[config.mk]
export PLATFORM = ihp-sg13g2
export DESIGN_NAME = viterbi_sequencer
export DESIGN_NICKNAME = d
export VERILOG_FILES = /design/src/rtl/viterbi_sequencer.sv
export SDC_FILE = /design/constraint.sdc
export NUM_CORES = 1
export LEC_CHECK = 0
export BUFFER_PORTS_ARGS = -buffer_cell sg13g2_buf_4
export CORE_MARGIN = 35
export CORE_UTILIZATION = 35
export CTS_BUF_LIST = sg13g2_buf_8 sg13g2_buf_16
export DETAILED_ROUTE_END_ITERATION = 6
export SLEW_MARGIN = 0
export SYNTH_ARGS = -nofsm -noshare
export SYNTH_HDL_FRONTEND = slang
export SYNTH_SLANG_ARGS = --single-unit
export TNS_END_PERCENT = 30
[constraint.sdc]
create_clock -name clk -period 1.6 [get_ports clk]
set_input_delay 0 -clock clk [delete_from_list [all_inputs] [get_ports clk]]
set_output_delay 0 -clock clk [all_outputs]
set_load 0.05 [all_outputs]
[src/rtl/viterbi_sequencer.sv]
// Main control FSM for the Viterbi POS-tagging datapath: INIT, recursion and backtrack phases.
// Optional abort input is compiled in when VITERBI_ABORT_EN is defined.
module viterbi_sequencer #(
  parameter int N_TAGS    = 4,
  parameter int MAX_WORDS = 16,
  localparam int TW = $clog2(N_TAGS),
  localparam int WW = $clog2(MAX_WORDS),
  localparam int LW = WW + 1
) (
  input  logic          clk,
  input  logic          rst_n,
  input  logic          start_i,
  input  logic [LW-1:0] n_words_i,
  input  logic          cmp_gt_i,
`ifdef VITERBI_ABORT_EN
  input  logic          abort_i,
`endif
  output logic [3:0]    q_o,
  output logic [WW-1:0] word_idx_o,
  output logic [TW-1:0] tag_idx_o,
  output logic [TW-1:0] prev_idx_o,
  output logic [TW-1:0] best_prev_o,
  output logic [WW-1:0] back_idx_o,
  output logic          busy_o,
  output logic          done_o
);

  typedef enum logic [3:0] {
    S_IDLE      = 4'd0,
    S_EMIT      = 4'd1,
    S_STORE     = 4'd2,
    S_NEXT_WORD = 4'd3,
    S_TRANS     = 4'd4,
    S_CMP       = 4'd5,
    S_MAXW      = 4'd6,
    S_BACKTRACK = 4'd7,
    S_INIT      = 4'd8,
    S_DONE      = 4'd10
  } state_t;

  localparam logic [TW-1:0] TAG_LAST = TW'(N_TAGS - 1);

  state_t        state_q, state_d;
  logic [LW-1:0] len_q, len_d;
  logic [WW-1:0] word_q, word_d, back_q, back_d;
  logic [TW-1:0] tag_q, tag_d, prev_q, prev_d, best_q, best_d;
  logic          busy_q, busy_d, done_q, done_d;

  always_comb begin
    state_d = state_q;
    len_d   = len_q;
    word_d  = word_q;
    tag_d   = tag_q;
    prev_d  = prev_q;
    best_d  = best_q;
    back_d  = back_q;
    case (state_q)
      S_IDLE: begin
        if (start_i && (n_words_i != '0) && (n_words_i <= LW'(MAX_WORDS))) begin
          len_d   = n_words_i;
          word_d  = '0;
          tag_d   = '0;
          prev_d  = '0;
          best_d  = '0;
          back_d  = '0;
          state_d = S_INIT;
        end
      end
      S_INIT:  state_d = S_EMIT;
      S_EMIT:  state_d = S_STORE;
      S_STORE: begin
        if (tag_q != TAG_LAST) begin
          tag_d   = tag_q + 1'b1;
          state_d = (word_q == '0) ? S_EMIT : S_TRANS;
        end else begin
          state_d = S_NEXT_WORD;
        end
      end
      S_TRANS: state_d = S_CMP;
      S_CMP: begin
        // The first predecessor seeds the running argmax regardless of cmp_gt.
        if (cmp_gt_i || (prev_q == '0)) best_d = prev_q;
        if (prev_q != TAG_LAST) begin
          prev_d  = prev_q + 1'b1;
          state_d = S_TRANS;
        end else begin
          prev_d  = '0;
          state_d = S_MAXW;
        end
      end
      S_MAXW:  state_d = S_EMIT;
      S_NEXT_WORD: begin
        tag_d = '0;
        if (({1'b0, word_q} + LW'(1)) == len_q) begin
          back_d  = WW'(len_q - LW'(1));
          state_d = S_BACKTRACK;
        end else begin
          word_d  = word_q + 1'b1;
          state_d = S_TRANS;
        end
      end
      S_BACKTRACK: begin
        if (back_q == '0) state_d = S_DONE;
        else              back_d  = back_q - 1'b1;
      end
      S_DONE:  state_d = S_IDLE;
      default: state_d = S_IDLE;
    endcase
`ifdef VITERBI_ABORT_EN
    if (abort_i && (state_q != S_IDLE) && (state_q != S_DONE)) begin
      state_d = S_IDLE;
      word_d  = '0;
      tag_d   = '0;
      prev_d  = '0;
      best_d  = '0;
      back_d  = '0;
    end
`endif
    // Status flags are registered from the next state so they align with q_o.
    busy_d = (state_d != S_IDLE);
    done_d = (state_d == S_DONE);
  end

  always_ff @(posedge clk or negedge rst_n) begin
    if (!rst_n) begin
      state_q <= S_IDLE;
      len_q   <= '0;
      word_q  <= '0;
      tag_q   <= '0;
      prev_q  <= '0;
      best_q  <= '0;
      back_q  <= '0;
      busy_q  <= 1'b0;
      done_q  <= 1'b0;
    end else begin
      state_q <= state_d;
      len_q   <= len_d;
      word_q  <= word_d;
      tag_q   <= tag_d;
      prev_q  <= prev_d;
      best_q  <= best_d;
      back_q  <= back_d;
      busy_q  <= busy_d;
      done_q  <= done_d;
    end
  end

  assign q_o         = state_q;
  assign word_idx_o  = word_q;
  assign tag_idx_o   = tag_q;
  assign prev_idx_o  = prev_q;
  assign best_prev_o = best_q;
  assign back_idx_o  = back_q;
  assign busy_o      = busy_q;
  assign done_o      = done_q;

endmodule

==> results of run 1 <==
==> final cells by class <==
type	instances	area, um^2	area share [%]
multi-input combinational	123	1300	41.2
sequential	25	1220	38.7
timing repair buffer	35	457	14.4
clock buffer	5	118	3.73
inverter	8	43.5	1.38
clock inverter	3	16.3	0.516
==> cells in the final DEF, fill, tap and decap left out, types with 4 or more instances in the layout <==
cell type and instances:
a21o_1 4, mux2_1 10, nand2_1 13, buf_4 28
buf_8 5, inv_1 11, nor2_1 10, dfrbpq_1 25
a21oi_1 8, nand3_1 9, nor2b_1 4, buf_1 7
o21ai_1 21, xnor2_1 7, nor3_1 4, and2_1 5
or2_1 4
==> path summary, 6_finish.rpt <==
path,startpoint,to,slack (ps),cells past startpoint
max,q_o[1],back_idx_o[1],280,6
max in group asynchronous,rst_n,q_o[2],1090,3
min in group asynchronous,rst_n,word_idx_o[3],60,1
max reg2reg,q_o[1],back_idx_o[1],280,6
min reg2reg,best_prev_o[0],best_prev_o[0],310,2
min,n_words_i[1],len_q[1],50,2
==> sequential cells by signal (all words and copies together), names as in the netlist <==
register,count
tag_idx_o,2
done_o,1
best_prev_o,2
prev_idx_o,2
len_q,5
q_o,4
word_idx_o,4
back_idx_o,4
busy_o,1
==> critical path: stages (launching register included) <==
cell and delay [ps]:
dfrbpq_1 250, nor2b_2 170, nand2_2 100, or2_1 160, a21oi_2 140, or3_1 190
mux2_1 180
==> stage by stage <==
stage | total power [mW] | cells | worst slack, ps | utilization (%)
after floorplan | 2.37 | 162 | 207 | -
after global placement | 2.75 | 191 | 298 | 41.7
after detailed placement | 2.75 | 191 | 283 | 41.7
after CTS | 3.15 | 199 | 268 | 43.6
after global routing | 3.28 | 199 | 196 | 43.6
final | 3.11 | 199 | 280 | 43.6
==> cell families after synthesis <==
| family | synth area share [%] |
|---|---|
| muxes | 7.51 |
| xor gates and xnor gates | 4.33 |
| and+or+nand+nor | 23.6 |
| AOI/OAI and AO/OA | 13.2 |
| buffers and inverters | 5.75 |
| DFF | 45.6 |
==> report_power, final <==
part,total (mW),internal (mW),switching (mW)
clock network,0.389,0.236,0.153
logic,1.32,0.556,0.763
registers,1.40,1.21,0.195
total,3.11,2.00,1.11
==> metal layers <==
metal / vias to the layer above / part of all wire (%) / track usage, %
Metal5: - / 0 / 0
Metal4: 0 / 0.37 / 0
Metal3: 4 / 47 / 4.88
Metal2: 523 / 52 / 6.70
Metal1: 659 / - / -
==> impl_metrics.toml, run 1 <==
[run_status]
status = "finished clean"

[worst_setup_path]
critical_path_arrival_ps = 1340
critical_path_class = "reg -> reg"
crit_required_ps = 1630
cp-start-kind = "register"
worstSetupEndpointType = "register"
path_max_fanout = 7

[placement]
port_buffers = 28
detailed_place_hpwl_um = 4270
finalWeightedCongestion = 0.507
dpl_cell_area_mm2 = 0.00303

[drt]
detail_route.wirelength_um = 5200
routed_via_density = 5.96
wl_per_cell_um = 26.1
initialDrtViolationCount = 30
ant_nets = 0
firstDrtPassIters = 4
wl_metal3_um = 2450
dr_wl_metal4_um = 19
dr_total_vias = 1186
wl_metal2_um = 2730
drc = 0

[floorplanning]
start_util_pct = 36.9
core_mm2 = 0.00726
num_io_pins = 29
fp.dieH_um = 158
num_rows = 22
die_area_mm2 = 0.0248
nWellTaps = 0
die_x_um = 158

[min_path]
hold_class = "in -> reg"

[clock_tree]
cts_root_buffer = "buf_8"
cts_setup_buffers = 0
cts.sink_count = 25
clk_latency_ps = 140
cts_tree = "done"
clk_path_buf_depth = 2
cts_buffers = 5
htreeDepth = 2
clk_pin_slew_worst_paths_ps = 30
ctsHoldBuffers = 0
cts_resized = 0

[timing]
maxSlewViolCount = 0
whs_ps = 49.9
worst_pin_slew_ps = 226
setup_viol = 0
fin_skew_ps = 2.61
setup_tns_ps = 0
max_slew_margin_pct = 91.0
min_period_over_period_pct = 82.5
fin_crit_ps = 1320
fmax_ghz = 0.758
hold_violations = 0
drv_fanout = 0
rsz0062_at_grt = "no"

[synth]
synth-warning-count = 1
ys_ff_latch = 25
syn_area_mm2 = 0.00268
avgSynthCellArea_um2 = 16.6
synth_top_area_cell = "dfrbpq_1"
synthCells = 162
synth_top_area_share_pct = 45.6
ys.flop_type = "dfrbpq_1"
synth_commonest_cells = "dfrbpq_1, o21ai_1, nand2_1"
synth_most_common_cell = "dfrbpq_1"
ys_seq_area_share_pct = 45.6
syn_nets = 171
synth.area.top_cells = "dfrbpq_1, o21ai_1, mux2_1"
synth_cell_types = 33

[global_routing]
grt_max_degree = 9
grt_antenna_before_repair = 0
gr-total-overflow = 0
grt_pass1_vias = 1143
grt_usage_pct = 2.85
grt_pass1_wl_um = 7610

[finish]
drive_above_1_share_pct = 20.1
fin_nets = 207
finalInstanceArea_mm2 = 0.00316
area_delta_synth_final_pct = 17.9
n_antenna_cell = 0
filler_cell_count = 440

[run]
cap_violations = 0

[power_and_ir_drop]
powerDensity_mw_per_mm2 = 983
peakVddDrop_uv = 8900
p_leak_nw = 276
No activity file was read; power rests on OpenSTA's default activity.
==> inputs of run 2 (changes only) <==
- clock period: 1.6 -> 1.2 ns (I/O delays scaled with it)
==> run 2 against run 1 <==
First-iteration DRC count is 33% higher. Worst hold slack worse by 9.1 ps. Sequential share of layout area is 1.6 points lower. Final cell count is 9.0% higher. Critical path type unchanged.
==> impl_metrics.toml, run 2 (same netlist as run 1, synthesis figures left out) <==
[drt]
ant_nets = 0
dr_wl_metal4_um = 146
dr_total_vias = 1291
firstDrtPassIters = 4
drc = 0
detail_route.wirelength_um = 5610
routed_via_density = 5.95
wl_per_cell_um = 25.9
wl_metal3_um = 2610
initialDrtViolationCount = 40
wl_metal2_um = 2860

[global_routing]
grt_pass1_wl_um = 8400
gr-total-overflow = 0
grt_max_degree = 9
grt_pass1_vias = 1289
grt_usage_pct = 3.07
grt_antenna_before_repair = 0

[finish]
final_cell_mix = "buf_4, buf_1, o21ai_1"
layout_commonest_cell = "buf_4"
area_delta_synth_final_pct = 24.5
n_antenna_cell = 0
fin_util_pct = 46.0
largest_reg_flops = 5
drive_above_1_share_pct = 26.3
fin_nets = 225
filler_cell_count = 439
top_register = "len_q"

[clock_tree]
cts_tree = "done"
clk_latency_ps = 140
clk_pin_slew_worst_paths_ps = 30
cts.sink_count = 25
ctsHoldBuffers = 0
clk_path_buf_depth = 2
cts_root_buffer = "buf_8"
cts_buffers = 5
htreeDepth = 2

[worst_setup_path]
crit_required_ps = 1230
critical_path_arrival_ps = 1200
slowest_stage = "dfrbpq_2"
cp_num_buf_inv = 1
worstSetupEndpointType = "register"
cp-start-kind = "register"
critical_path_class = "reg -> reg"
max_stage_delay_ps = 200
cpLargestDelayFamily = "compound AO/OA/AOI/OAI gates"
path_cells = "nand2b_2 -> o21ai_1 -> nand4_1 -> buf_4 -> o21ai_1 -> a21oi_2 -> mux2_1"
cp_common_cell = "o21ai_1"
path_max_fanout = 5

[floorplanning]
die_x_um = 158
start_util_pct = 36.9
fp.dieH_um = 158
num_rows = 22
core_mm2 = 0.00726
num_io_pins = 29
nWellTaps = 0
die_area_mm2 = 0.0248

[timing]
worst_pin_slew_ps = 248
min_period_over_period_pct = 97.5
rsz0062_at_grt = "yes"
fin_skew_ps = 2.36
drv_fanout = 0
fmax_ghz = 0.855
hold_violations = 0
maxSlewViolCount = 0
whs_ps = 40.9
setup_viol = 0
fin_crit_ps = 1170
max_slew_margin_pct = 90.1

[power_and_ir_drop]
peakVddDrop_uv = 8180
powerDensity_mw_per_mm2 = 1300
p_leak_nw = 265

[placement]
port_buffers = 28
detailed_place_hpwl_um = 4510
finalWeightedCongestion = 0.504

[run]
cap_violations = 0

[min_path]
hold_class = "in -> async"

[run_status]
status = "finished clean"
-- run 2: cell count changes in the layout (fill, tap and decap cells not counted), sizes merged --
cell and delta:
buf +18
-- run 2: worst register-to-register path, stage by stage, from the launching register on --
cell and delay [ps]:
dfrbpq_2 200, nand2b_2 150, o21ai_1 150, nand4_1 140
buf_4 120, o21ai_1 120, a21oi_2 80, mux2_1 110
-- run 2: metrics by stage --
step | setup slack (ps) | cells | setup TNS, ps | instance area, um^2 | total power [mW]
6_report | 29.9 | 217 | 0 | 3340 | 4.34
5_1_grt | -32.1 | 217 | -57.2 | 3340 | 4.59
4_1_cts | 12.2 | 209 | 0 | 3260 | 4.30
3_5_place_dp | -16.6 | 200 | -16.6 | 3110 | 3.74
3_3_place_gp | 21.2 | 200 | 0 | 3110 | 3.73
2_1_floorplan | -59.8 | 162 | -167 | 2710 | 3.19
-- run 2: repair_timing --
item / in CTS / in global routing
pin swaps: 2 / 10
endpoints found under the setup margin: 2 / 7
setup buffers: 1 / 8
gates resized for setup: 0 / 7
-- run 2: final timing paths --
| kind | startpoint | endpoint | slack [ps] | depth (start not counted) |
|---|---|---|---|---|
| worst max register to register | q_o[3] | back_idx_o[3] | 30 | 7 |
| worst min register to register | best_prev_o[0] | best_prev_o[0] | 310 | 2 |
| worst min-delay path | rst_n | word_idx_o[2] | 40 | 1 |
| min in group clk | n_words_i[0] | len_q[0] | 50 | 2 |
| worst max-delay path | q_o[3] | back_idx_o[3] | 30 | 7 |
| max in group asynchronous | rst_n | busy_o | 850 | 2 |
-- run 2: routing by layer --
| layer | share of wire [%] | track usage (%) |
|---|---|---|
| Metal5 | 0 | 0 |
| Metal2 | 51 | 7.10 |
| Metal3 | 47 | 5.34 |
| Metal4 | 2.6 | 0 |
-- run 2: where the power goes --
part           switching (mW)  total (mW)  internal, mW
logic                    1.09        1.94         0.844
clock network           0.211       0.527         0.315
registers               0.244        1.87          1.63
-- run 2: area by class of cell --
type                    instances  area (um^2)  share of cell area (%)
repair buffers                 53          599                    17.9
clock inverters                 3         16.3                   0.489
inverters                       8         43.5                    1.30
multi-input cells             123         1320                    39.6
flip-flops and latches         25         1240                    37.2
clock buffers                   5          118                    3.53
==> inputs of run 3 (changes only) <==
- CORE_UTILIZATION: 35 -> 44
- PLACE_DENSITY: unset -> 0.68
==> run 3 against run 2 <==
The run now ends with negative setup slack unresolved. Clock-buffer cell count stayed put. Largest cell class unchanged. Register-to-register slack got worse by 30 ps. Via count increased by 6.0%.
==> impl_metrics.toml, run 3 (same netlist as run 1, synthesis figures left out) <==
[worst_setup_path]
crit_required_ps = 1230
r2r_start = "q_o[3]"
reg2regPathDepth = 7
max_stage_delay_ps = 190
slowest_stage = "dfrbpq_2"
cp-start-kind = "register"
critical_path_arrival_ps = 1230
r2r_end = "back_idx_o[3]"
path_cells = "nand2b_2 -> o21ai_1 -> nand4_1 -> buf_2 -> or3_1 -> a21oi_2 -> mux2_1"
critical_path_class = "reg -> reg"
regToRegSetupSlack_ps = -3
worstSetupEndpointType = "register"
path_max_fanout = 5

[floorplanning]
num_rows = 19
die_x_um = 148
num_io_pins = 29
core_mm2 = 0.00558
die_area_mm2 = 0.0219
nWellTaps = 0
start_util_pct = 48.1
fp.dieH_um = 148

[global_routing]
grt_antenna_before_repair = 0
gr-total-overflow = 0
grt_pass1_wl_um = 8700
grt_max_degree = 9
grt_usage_pct = 3.52
grt_pass1_vias = 1279

[clock_tree]
cts_buffers = 5
ctsHoldBuffers = 0
clk_path_buf_depth = 2
clk_pin_slew_worst_paths_ps = 30
cts_tree = "done"
clk_latency_ps = 140
cts.sink_count = 25
htreeDepth = 2
cts_root_buffer = "buf_8"

[placement]
finalWeightedCongestion = 0.498
detailed_place_hpwl_um = 4520
port_buffers = 28
place_inst = 198

[min_path]
worstHoldPathCells = 2
hold_class = "in -> reg"
hold_start = "n_words_i[0]"
min_to = "len_q[0]"

[drt]
routed_via_density = 6.30
dr_total_vias = 1368
wl_per_cell_um = 26.6
firstDrtPassIters = 4
wl_metal3_um = 2550
drc = 0
ant_nets = 0
initialDrtViolationCount = 45
detail_route.wirelength_um = 5780
wl_metal2_um = 3030
dr_wl_metal4_um = 189

[finish]
layout_commonest_cell = "buf_4"
fin_util_pct = 59.9
largest_reg_flops = 5
n_antenna_cell = 0
area_delta_synth_final_pct = 24.6
final_cells = 217
filler_cell_count = 290
final_cell_mix = "buf_4, buf_1, o21ai_1"
drive_above_1_share_pct = 25.3
fin_nets = 225
top_register = "len_q"

[timing]
fin_crit_ps = 1200
hold_violations = 0
min_period_over_period_pct = 100
fin_ws_ps = -2.90
fmax_ghz = 0.831
fin_skew_ps = 2.16
setup_viol = 1
max_slew_margin_pct = 90.8
rsz0062_at_grt = "yes"
maxSlewViolCount = 0
worst_pin_slew_ps = 232
drv_fanout = 0

[power_and_ir_drop]
peakVddDrop_uv = 8590
powerDensity_mw_per_mm2 = 1300
p_leak_nw = 164

[run_status]
status = "finished with violations"
failed_checks = "negative setup slack"

[run]
cap_violations = 0
-- run 3: cell type report --
type | count | area, um^2 | share of cell area [%]
inverters | 8 | 43.5 | 1.30
flip-flops and latches | 25 | 1240 | 37.1
multi-input cells | 123 | 1330 | 39.7
clock inverters | 3 | 16.3 | 0.488
clock buffers | 5 | 118 | 3.53
repair buffers | 53 | 597 | 17.9
-- run 3: power breakdown --
part / total [mW] / internal, mW / switching, mW
logic: 1.95 / 0.829 / 1.12
clock network: 0.525 / 0.315 / 0.209
registers: 1.88 / 1.63 / 0.248
total: 4.35 / 2.77 / 1.58
-- run 3: worst max-delay path: cells and delay by family (launching register included) --
| kind | cells | cell delay, ps |
|---|---|---|
| mux | 1 | 100 |
| simple gates | 3 | 460 |
| compound gates | 2 | 210 |
| buf+inv | 1 | 130 |
| flops | 1 | 190 |
-- run 3: metrics by stage --
stage	cell area, um^2	setup WS [ps]	power (mW)	hold slack, ps	setup TNS [ps]
finish	3340	-2.90	4.35	49.0	-2.90
CTS	3240	3.87	4.29	44.1	0
detailed placement	3100	-41.7	3.74	201	-57.4
global placement	3100	35.4	3.68	199	0
global route	3340	-51.0	4.59	46.6	-194
floorplan	2710	-59.8	3.19	97.0	-167
-- run 3: per-layer routing --
layer	part of all wire (%)	GRT usage (%)	vias up
Metal1	-	-	698
Metal2	53	8.62	625
Metal5	0	0	-
Metal3	44	5.75	45
Metal4	3.3	0	0
-- run 3: worst max-delay path by stage --
stage,start,to,slack [ps],depth (start not counted)
3_3_place_gp,word_idx_o[3],back_idx_o[0],40,6
6_report,q_o[3],back_idx_o[3],-3,7
3_5_place_dp,q_o[2],back_idx_o[3],-40,6
5_1_grt,q_o[3],back_idx_o[3],-50,7
2_1_floorplan,q_o[3],back_idx_o[3],-60,7
4_1_cts,word_idx_o[3],back_idx_o[1],4,6
-- run 3: timing repair --
action                     in CTS  in global routing
pin swaps                       3                 10
resized for setup               0                  8
setup endpoints to repair       4                  7
setup buffers                   2                  9
